### config.mk
export PLATFORM = ihp-sg13g2
export DESIGN_NAME = stream_mux_2to1_rr
export DESIGN_NICKNAME = d
export VERILOG_FILES = /design/src/rtl/stream_mux_2to1_rr.sv
export SDC_FILE = /design/constraint.sdc
export NUM_CORES = 1
export LEC_CHECK = 0
export ABC_AREA = 1
export CORE_AREA = 35 35 98 101
export CTS_CLUSTER_DIAMETER = 150
export CTS_CLUSTER_SIZE = 5
export DETAILED_ROUTE_END_ITERATION = 7
export DIE_AREA = 0 0 133 136
export DONT_BUFFER_PORTS = 1
export GPL_TIMING_DRIVEN = 0
export PLACE_DENSITY_LB_ADDON = 0.15
export SLEW_MARGIN = 20
export SYNTH_ARGS = -nofsm -noshare
export SYNTH_HDL_FRONTEND = slang
export SYNTH_SLANG_ARGS = --single-unit
### constraint.sdc
create_clock -name clk_i -period 1.2 [get_ports clk_i]
set_input_delay 0.06 -clock clk_i [delete_from_list [all_inputs] [get_ports clk_i]]
set_output_delay 0.06 -clock clk_i [all_outputs]
set_load 0.005 [all_outputs]
### src/rtl/stream_mux_2to1_rr.sv
// Two-source valid/ready merge with round-robin arbitration into a single
// registered output slot; out_sel_o tags each word with the source it came from.
module stream_mux_2to1_rr #(
    parameter int WIDTH = 8
) (
    input  logic             clk_i,
    input  logic             rst_ni,
    input  logic             in0_valid_i,
    output logic             in0_ready_o,
    input  logic [WIDTH-1:0] in0_data_i,
    input  logic             in1_valid_i,
    output logic             in1_ready_o,
    input  logic [WIDTH-1:0] in1_data_i,
    output logic             out_valid_o,
    input  logic             out_ready_i,
    output logic [WIDTH-1:0] out_data_o,
    output logic             out_sel_o
);

    logic             out_valid_q, out_valid_d;
    logic [WIDTH-1:0] out_data_q, out_data_d;
    logic             out_sel_q, out_sel_d;
    logic             last_grant_q, last_grant_d;

    logic             load_en;
    logic             grant_vld;
    logic             grant;
    logic             accept;

    // Resetting last_grant to 1 makes in0 the winner of the first contention.
    always_comb begin
        load_en   = !out_valid_q || out_ready_i;
        grant_vld = in0_valid_i || in1_valid_i;
        if (in0_valid_i && in1_valid_i) begin
            grant = ~last_grant_q;
        end else begin
            grant = in1_valid_i;
        end
        accept      = load_en && grant_vld;
        in0_ready_o = load_en && in0_valid_i && !grant;
        in1_ready_o = load_en && in1_valid_i && grant;
    end

    always_comb begin
        out_valid_d  = out_valid_q;
        out_data_d   = out_data_q;
        out_sel_d    = out_sel_q;
        last_grant_d = last_grant_q;
        if (accept) begin
            out_valid_d  = 1'b1;
            out_data_d   = grant ? in1_data_i : in0_data_i;
            out_sel_d    = grant;
            last_grant_d = grant;
        end else if (out_valid_q && out_ready_i) begin
            out_valid_d = 1'b0;
        end
    end

    always_ff @(posedge clk_i or negedge rst_ni) begin
        if (!rst_ni) begin
            out_valid_q  <= 1'b0;
            out_data_q   <= '0;
            out_sel_q    <= 1'b0;
            last_grant_q <= 1'b1;
        end else begin
            out_valid_q  <= out_valid_d;
            out_data_q   <= out_data_d;
            out_sel_q    <= out_sel_d;
            last_grant_q <= last_grant_d;
        end
    end

    assign out_valid_o = out_valid_q;
    assign out_data_o  = out_data_q;
    assign out_sel_o   = out_sel_q;

endmodule

### ihp-sg13g2_excerpts/config.mk
# Some lines of ihp-sg13g2/config.mk
# The design's config.mk overrides what is set with ?=.
export DONT_USE_CELLS += \
sg13g2_lgcp_1 \
sg13g2_sighold \
sg13g2_slgcp_1 \
sg13g2_dfrbp_2
export IO_PLACER_V ?= Metal2
export IO_PLACER_H ?= Metal3
export CORE_MARGIN ?= 17.5
export PLACE_DENSITY ?= 0.65
export MIN_ROUTING_LAYER    ?= Metal2
export MAX_ROUTING_LAYER    ?= Metal5
### ihp-sg13g2_excerpts/tech.lef
# Some lines of ihp-sg13g2/lef/sg13g2_tech.lef
LAYER Metal2
  TYPE ROUTING ;
  DIRECTION VERTICAL ;
  PITCH 0.48 ;
  WIDTH 0.20 ;
END Metal2
LAYER Metal3
  TYPE ROUTING ;
  DIRECTION HORIZONTAL ;
  PITCH 0.42 ;
  WIDTH 0.20 ;
END Metal3
LAYER Metal4
  TYPE ROUTING ;
  DIRECTION VERTICAL ;
  PITCH 0.48 ;
  WIDTH 0.20 ;
END Metal4
LAYER Metal5
  TYPE ROUTING ;
  DIRECTION HORIZONTAL ;
  PITCH 0.42 ;
  WIDTH 0.20 ;
END Metal5
# Some lines of ihp-sg13g2/lef/sg13g2_stdcell.lef
SITE CoreSite
  CLASS CORE ;
  SIZE 0.48 BY 3.78 ;
END CoreSite
### ihp-sg13g2_excerpts/setRC.tcl
# Some lines of ihp-sg13g2/setRC.tcl
# Resistance in kohm and capacitance in pF, per um of wire. Final timing uses extracted values instead.
set_layer_rc -layer Metal2 -resistance 2.53519E-03 -capacitance 1.69121E-04
set_layer_rc -layer Metal3 -resistance 1.54329E-03 -capacitance 1.82832E-04
set_layer_rc -layer Metal4 -resistance 6.31424E-04 -capacitance 1.66454E-04
set_layer_rc -layer Metal5 -resistance 6.84051E-04 -capacitance 8.57431E-05
set_wire_rc -signal -resistance 2.07259E-03 -capacitance 1.73072E-04
set_wire_rc -clock -resistance 2.48603E-03 -capacitance 1.44812E-04
### ihp-sg13g2_excerpts/cells.lib
/* Parts of the Liberty data used for synthesis and timing (excerpt, values as in the source). It
   holds, for a selection of cell families, the type with the most total area after synthesis of run
   1. It also covers part of the worst setup path after layout of run 1. Some of that path's arcs
   have their delay table, with only the index points near the path's slews and loads. Everything
   else is left out. */
/* ihp-sg13g2/lib/sg13g2_stdcell_typ_1p20V_25C.lib */
library (sg13g2_stdcell_typ_1p20V_25C) {
  delay_model : table_lookup;
  capacitive_load_unit (1,pf);
  leakage_power_unit : "1pW";
  time_unit : "1ns";
  voltage_unit : "1V";
  nom_temperature : 25;
  nom_voltage : 1.2;
  operating_conditions (sg13g2_stdcell_typ_1p20V_25C) {
    process : 1;
    temperature : 25;
    voltage : 1.2;
  }
  lu_table_template (TIMING_DELAY_7x7ds1) {
    variable_1 : input_net_transition;
    variable_2 : total_output_net_capacitance;
  }
  cell (sg13g2_buf_2) {
    area : 9.072;
    pin (X) {
      direction : "output";
      function : "A";
      timing () {
        related_pin : "A";
        timing_sense : positive_unate;
        timing_type : combinational;
        cell_rise (TIMING_DELAY_7x7ds1) {
          index_1 ("0.0186, 0.0966");
          index_2 ("0.001, 0.0468");
          values ( \
            "0.0560683, 0.126202", \
            "0.0935084, 0.164723" \
          );
        }
      }
    }
    pin (A) {
      direction : "input";
      capacitance : 0.00261926;
    }
  }
  cell (sg13g2_dfrbpq_1) {
    area : 48.9888;
    cell_leakage_power : 510.516;
    pin (Q) {
      direction : "output";
      function : "IQ";
      timing () {
        related_pin : "CLK";
        timing_sense : non_unate;
        timing_type : rising_edge;
        cell_fall (TIMING_DELAY_7x7ds1) {
          index_1 ("0.0186, 0.0966");
          index_2 ("0.0234, 0.039");
          values ( \
            "0.209118, 0.243731", \
            "0.246853, 0.281603" \
          );
        }
      }
    }
    pin (CLK) {
      direction : "input";
      capacitance : 0.00276968;
    }
    pin (D) {
      direction : "input";
      capacitance : 0.00141962;
    }
    pin (RESET_B) {
      direction : "input";
      capacitance : 0.00508666;
    }
    ff (IQ,IQN) {
      clear : "RESET_B'";
      clocked_on : "CLK";
      next_state : "D";
    }
  }
  cell (sg13g2_inv_1) {
    area : 5.4432;
    cell_leakage_power : 63.0032;
    pin (Y) {
      direction : "output";
      function : "!(A)";
      timing () {
        related_pin : "A";
        timing_sense : negative_unate;
        timing_type : combinational;
        cell_rise (TIMING_DELAY_7x7ds1) {
          index_1 ("0.0186, 0.0966");
          index_2 ("0.001, 0.0234");
          values ( \
            "0.0205647, 0.0848969", \
            "0.0398334, 0.127379" \
          );
        }
      }
    }
    pin (A) {
      direction : "input";
      capacitance : 0.00286745;
    }
  }
  cell (sg13g2_nand2_2) {
    area : 10.8864;
    pin (Y) {
      direction : "output";
      function : "!(A*B)";
      timing () {
        related_pin : "B";
        timing_sense : negative_unate;
        timing_type : combinational;
        cell_rise (TIMING_DELAY_7x7ds1) {
          index_1 ("0.0186, 0.0966, 0.174");
          index_2 ("0.001, 0.0468");
          values ( \
            "0.0246127, 0.0903247", \
            "0.0487727, 0.133504", \
            "0.0611994, 0.168046" \
          );
        }
      }
    }
    pin (A) {
      direction : "input";
      capacitance : 0.00559162;
    }
    pin (B) {
      direction : "input";
      capacitance : 0.00571313;
    }
  }
  cell (sg13g2_nand3_1) {
    area : 9.072;
    cell_leakage_power : 87.1848;
    pin (Y) {
      direction : "output";
      function : "!(A*B*C)";
    }
    pin (A) {
      direction : "input";
      capacitance : 0.00287977;
    }
    pin (B) {
      direction : "input";
      capacitance : 0.00300949;
    }
    pin (C) {
      direction : "input";
      capacitance : 0.00297917;
    }
  }
}
### The excerpt's cells in the synthesized netlist of run 1

Cells by type
* dfrbpq_1: number 11, area of all instances 538.9 sq um
* nand3_1: number 20, area of all instances 181.4 sq um
* inv_1: number 13, area of all instances 70.8 sq um
* nand2_2: number 2, area of all instances 21.8 sq um
* buf_2: number 1, area of all instances 9.1 sq um
* types not in the excerpt (7): number 29, area of all instances 248.6 sq um
* all cells: number 76, area of all instances 1070.5 sq um

### Slew, load and delay along the final worst setup path of run 1

Extracted parasitics: loads include the wires, and delays are computed at the effective capacitance, not at the whole load.

* kind: register to output
* launch clock arrival: 0.1680 ns

Arcs
* dfrbpq_1: arc CLK -> Q, edges rise -> fall, wire delay to the input 0.0000 ns, slew at the input 0.0713 ns, load 0.0256 pF, arc delay 0.2394 ns
* nand2_2: arc B -> Y, edges fall -> rise, wire delay to the input 0.0001 ns, slew at the input 0.0842 ns, load 0.0148 pF, arc delay 0.0694 ns
* buf_2: arc A -> X, edges rise -> rise, wire delay to the input 0.0002 ns, slew at the input 0.0526 ns, load 0.0118 pF, arc delay 0.0890 ns
* buf_1: arc A -> X, edges rise -> rise, wire delay to the input 0.0000 ns, slew at the input 0.0359 ns, load 0.0340 pF, arc delay 0.1523 ns
* nand2_1: arc B -> Y, edges rise -> fall, wire delay to the input 0.0004 ns, slew at the input 0.1442 ns, load 0.0072 pF, arc delay 0.1004 ns
* inv_1: arc A -> Y, edges fall -> rise, wire delay to the input 0.0001 ns, slew at the input 0.0786 ns, load 0.0110 pF, arc delay 0.0719 ns

* data arrival time: 0.8914 ns
* required time: 1.1400 ns
* slack: 0.2486 ns

==> results of run 1 <==
==> timing repair <==
item	4_1_cts	5_1_grt
hold buffers	1	0
endpoints found under the hold margin	11	0
gates resized for setup	0	0
==> cell type report <==
class,instances,area [um^2],share of cell area
timing repair buffer,3,30.8,0.0272
clock buffer,3,27.2,0.0240
inverter,15,92.5,0.0816
clock inverter,1,5.44,0.00480
multi-input combinational,49,430,0.379
sequential,11,539,0.475
buffer,1,9.07,0.00800
==> logic make-up (layout without fill, tap and decap cells) <==
group                  count (synthesis)  count (layout)  share of synthesized area
buffers and inverters                 16              23                     0.0949
AOI/OAI and AO/OA                      5               5                     0.0525
and+or+nand+nor                       44              44                      0.349
DFF                                   11              11                      0.503
==> cell usage in the layout, fill, tap and decap left out, drive strengths merged <==
cell	Yosys	layout
nand2	22	22
dfrbpq	11	11
o21ai	2	2
nand3	20	20
nand2b	1	1
a21oi	3	3
nor2	1	1
dlygate4sd3	0	1
inv	15	16
buf	1	6
==> layer usage <==
layer / wire (um) / vias to the layer above
Metal1: - / 262
Metal2: 1730 / 204
Metal3: 1190 / 2
Metal4: 2 / 0
Metal5: 0 / -
==> worst max-delay path: cells and delay by family (launching register included) <==
family / cells / cell delay (ns)
buffers and inverters: 3 / 0.31
flip-flops: 1 / 0.24
AND/OR/NAND/NOR: 2 / 0.17
==> cell usage after synthesis (all sizes together) <==
master	instances
a21oi	3
buf	1
dfrbpq	11
inv	15
nand2	22
nand2b	1
nand3	20
nor2	1
o21ai	2
==> final timing paths <==
check	cells after the start	end	startpoint	slack, ns
worst max-delay path	5	in0_ready_o	out_valid_o$_DFFE_PN0P_	0.25
worst min-delay path	2	out_valid_o$_DFFE_PN0P_	in1_valid_i	0.01
worst max register to register	5	out_data_o[4]$_DFFE_PN0P_	out_valid_o$_DFFE_PN0P_	0.35
worst min register to register	2	out_sel_o$_DFFE_PN0P_	out_sel_o$_DFFE_PN0P_	0.33
max in group asynchronous	2	out_data_o[1]$_DFFE_PN0P_	rst_ni	0.44
min in group asynchronous	1	out_data_o[5]$_DFFE_PN0P_	rst_ni	0.45
==> per-stage QoR <==
step | power (mW) | cell area (um^2) | cells
after floorplan | 0.641 | 1070 | 76
after global placement | 0.672 | 1070 | 76
after detailed placement | 0.675 | 1080 | 77
after CTS | 0.808 | 1130 | 82
after global routing | 0.836 | 1130 | 83
final | 0.796 | 1130 | 83
==> power by group <==
part | internal [mW] | switching, mW
Sequential | 0.552 | 0.0292
Combinational | 0.0337 | 0.0517
Clock | 0.0525 | 0.0765
==> state kept, by name, indices dropped and copies added (netlist names) <==
name	cells
out_sel_o	1
last_grant_q	1
out_data_o	8
out_valid_o	1
==> reports/results.ini, run 1 <==
[critical_path]
worstSetupStartpointType=flip-flop
arrival_ns=0.89
crit_fanout=8
cp_slowest_cell=dfrbpq_1
path_class=reg -> out
slowest_delay_ns=0.24
worstPathRequired_ns=1.14
crit_path_cell_trace=nand2_2 -> buf_2 -> buf_1 -> nand2_1 -> inv_1
critPathCaptureType=primary output

[clock_network]
clock_latency_ns=0.17
cts_root_buffer=buf_2
htree_levels=1
postCtsSetupBuffers=0
clk_pin_slew_ns=0.07
cts_sinks=11
cts_buffer_depth=2
cts_tree=built
cts_inserted_buffers=3

[logic_synthesis]
ys_top_cells_by_area=dfrbpq_1, nand3_1, nand2_1
synth_nets=97
synth_top_area_frac=0.503
yosysSeqAreaShare=0.503
synth_area_mm2=0.00107
ys_ff_latch=11
netlist_instances=76
yosysWarnings=1
synth.avg_cell_area_um2=14.1
synth.distinct_cells=12
yosysTopAreaCell=dfrbpq_1

[die]
num_io_pins=33
initial_core_util=0.281
core-area_mm2=0.00380
n_tap_cell=0
die_x_um=133
die_area_mm2=0.0181
die_h_um=136
num_rows=16

[sta]
timing.hold.ws_ns=0.0143
drv_fanout=0
slew_viol_final=0
hold_viol=0
setup_viol=0
fin_ws_ns=0.249
max_slew.worst_pin.slew_ns=0.234
period_needed_ns=0.951
period_share=0.793
skew_ns=0.0111
max_slew_margin=0.907
fin_setup_tns_ns=0
fmax_ghz=1.05
rsz0062_at_grt=false

[drt]
routed_wl_um=2930
drc=0
drt_pass1_iterations=3
vias_per_cell=5.64
ant_nets=0
wl_per_cell_um=35.2
drtIter0Drc=17
num_vias=468

[global_routing]
top_usage_layer=Metal2
metal2_usage=0.0626
grt_pass1_wl_um=4170
use_metal3=0.0326
grt_usage=0.0229
metal4_usage=0
antenna_found_initial=0
grt_pass1_vias=524
grt.overflow.total=0
grt_max_degree=12

[placed_design]
hpwlAfterDp_um=2490
portBuffers=0
place_ws_ns=0.365
place_congestion=0.475

[final_layout]
layout-drive-gt1-share=0.145
nets=105
fillers=283
diodes=0
area_growth_syn_to_layout_pct=5.93
final_core_util=0.298

[worst_hold_path]
min_path_type=in -> reg

[power_and_ir_drop]
powerDensity_mw_per_mm2=702
leakagePower_nw=166
ir_worst_vdd_v=0.00491

[status]
status=completed

[job]
drv_cap=0

Note: power is estimated with default switching activity, not from simulation.
==> inputs of run 2 (changes only) <==
- clock period: 1.2 -> 0.8 ns (I/O delays scaled with it)
==> reports/results.ini, run 2 (synthesis gave the netlist of run 1 again) <==
[status]
status=completed

[drt]
vias_per_cell=5.52  ; -2.2%
num_vias=513  ; +9.6%
drt_pass1_iterations=4  ; +1
ant_nets=0  ; unchanged
wl_per_cell_um=33.2  ; -5.7%
drtIter0Drc=23  ; +6
routed_wl_um=3090  ; +5.7%
drc=0  ; unchanged

[die]
initial_core_util=0.281  ; unchanged
num_io_pins=33  ; unchanged
die_h_um=136  ; unchanged
n_tap_cell=0  ; unchanged
num_rows=16  ; unchanged
die_x_um=133  ; unchanged
die_area_mm2=0.0181  ; unchanged
core-area_mm2=0.00380  ; unchanged

[final_layout]
fillers=265  ; -6.4%
final_core_util=0.352  ; +0.0539
nets=115  ; +9.5%
layout-drive-gt1-share=0.237  ; +0.0920
largest_reg_flops=8  ; unchanged
diodes=0  ; unchanged
layout_commonest_cell=nand3_1
area_growth_syn_to_layout_pct=25.1
final_area_mm2=0.00134  ; +18%
final_cell_mix=nand3_1, nand2_1, inv_1

[power_and_ir_drop]
power_frac_comb=0.143  ; +0.036
powerDensity_mw_per_mm2=931  ; +33%
leakagePower_nw=159  ; -4.0%
pwr-share-clk=0.155  ; -0.007
internal_power_uw=998  ; +56%
p_sw_uw=248  ; +58%
power.share.switching=0.199  ; +0.00135
pwr-share-seq=0.702  ; -0.028
ir_worst_vdd_v=0.00333  ; -32%
p_total_mw=1.25  ; +57%

[sta]
max_slew_margin=0.906  ; about the same
setup_viol=0  ; unchanged
hold_viol=0  ; unchanged
period_share=0.938
slew_viol_final=0  ; unchanged
skew_ns=0.0110  ; -0.000105 ns
drv_fanout=0  ; unchanged
period_needed_ns=0.751
max_slew.worst_pin.slew_ns=0.235  ; +0.000855 ns
fin_ws_ns=0.0494  ; -0.199 ns
fmax_ghz=1.33
rsz0062_at_grt=true
timing.hold.ws_ns=0.00801  ; -0.00627 ns

[critical_path]
worstPathRequired_ns=0.84  ; -0.30 ns
critical_path.startpoint=out_valid_o$_DFFE_PN0P_
arrival_ns=0.79  ; -0.10 ns
critPathCaptureType=flip-flop
r2r_start=out_valid_o$_DFFE_PN0P_
worstSetupStartpointType=flip-flop
path_class=reg -> reg
crit_fanout=8  ; unchanged

[clock_network]
clk_pin_slew_ns=0.07  ; about the same
clock_latency_ns=0.17  ; about the same
cts_buffer_depth=2  ; unchanged
cts_sinks=11  ; unchanged
cts_tree=built
htree_levels=1  ; unchanged
cts_root_buffer=buf_2
cts_inserted_buffers=3  ; unchanged

[placed_design]
hpwlAfterDp_um=2490  ; unchanged
portBuffers=0  ; unchanged
place_ws_ns=-0.0353  ; -0.400 ns
place_congestion=0.475  ; unchanged
placedInstanceArea_mm2=0.00108  ; unchanged

[global_routing]
grt_max_degree=12  ; unchanged
antenna_found_initial=0  ; unchanged
grt.overflow.total=0  ; unchanged
grt_pass1_wl_um=4350  ; +4.3%
grt_usage=0.0238  ; +0.000886
grt_pass1_vias=531  ; +1.3%

[worst_hold_path]
hold_start=in0_data_i[7]
min_path_type=in -> reg

[job]
drv_cap=0  ; unchanged

run 2: cell types whose count changed in the layout (fill, tap and decap cells not counted), sizes merged:
cell and delta:
buf +4, dlygate4sd3 +6
run 2: area by class of cell:
| cell class | count | area, um^2 | share of cell area |
|---|---|---|---|
| inverters | 15 | 96.2 | 0.0718 |
| clock buffers | 3 | 27.2 | 0.0203 |
| clock inverters | 1 | 5.44 | 0.00407 |
| repair buffers | 13 | 198 | 0.148 |
| flip-flops and latches | 11 | 543 | 0.405 |
| multi-input cells | 49 | 446 | 0.333 |
| plain buffers | 1 | 23.6 | 0.0176 |
run 2: path summary, 6_finish.rpt:
check / endpoint / slack, ns / cells past startpoint
worst min-delay path: out_data_o[7]$_DFFE_PN0P_ / 0.008 / 2
worst max register to register: out_data_o[5]$_DFFE_PN0P_ / 0.05 / 5
worst max-delay path: out_data_o[5]$_DFFE_PN0P_ / 0.05 / 5
min in group asynchronous: out_data_o[5]$_DFFE_PN0P_ / 0.44 / 1
max in group asynchronous: out_data_o[1]$_DFFE_PN0P_ / 0.06 / 2
worst min register to register: out_data_o[1]$_DFFE_PN0P_ / 0.32 / 2
run 2: through the flow:
step / std cells / TNS, ns
global route: 93 / -0.0328
detailed placement: 77 / -0.149
finish: 93 / 0
global placement: 76 / 0
CTS: 88 / 0
floorplan: 76 / 0
run 2: routing by layer:
layer	track usage	vias to the layer above	wire length (um)
Metal5	0	-	0
Metal4	0	0	176
Metal3	0.0324	12	1190
Metal2	0.0669	217	1720
Metal1	-	284	-
run 2: worst max-delay path: stages (launching register included):
cell	delay [ns]
dfrbpq_2	0.22
nand2_2	0.05
buf_2	0.08
nand2b_2	0.13
nand2_1	0.06
nand3_1	0.07
run 2: power groups by stage:
stage	sequential [mW]	combinational (mW)	clock, mW
floorplan	0.866	0.0953	0
detailed placement	0.893	0.120	0
global route	0.890	0.200	0.218
finish	0.875	0.178	0.194
global placement	0.892	0.117	0
CTS	0.881	0.159	0.200
run 2: what timing repair did:
item,4_1_cts,5_1_grt
setup endpoints to repair,7,3
hold buffers,6,1
setup buffers,1,3
pin swaps,1,1
endpoints found under the hold margin,15,1
resized for setup,8,6
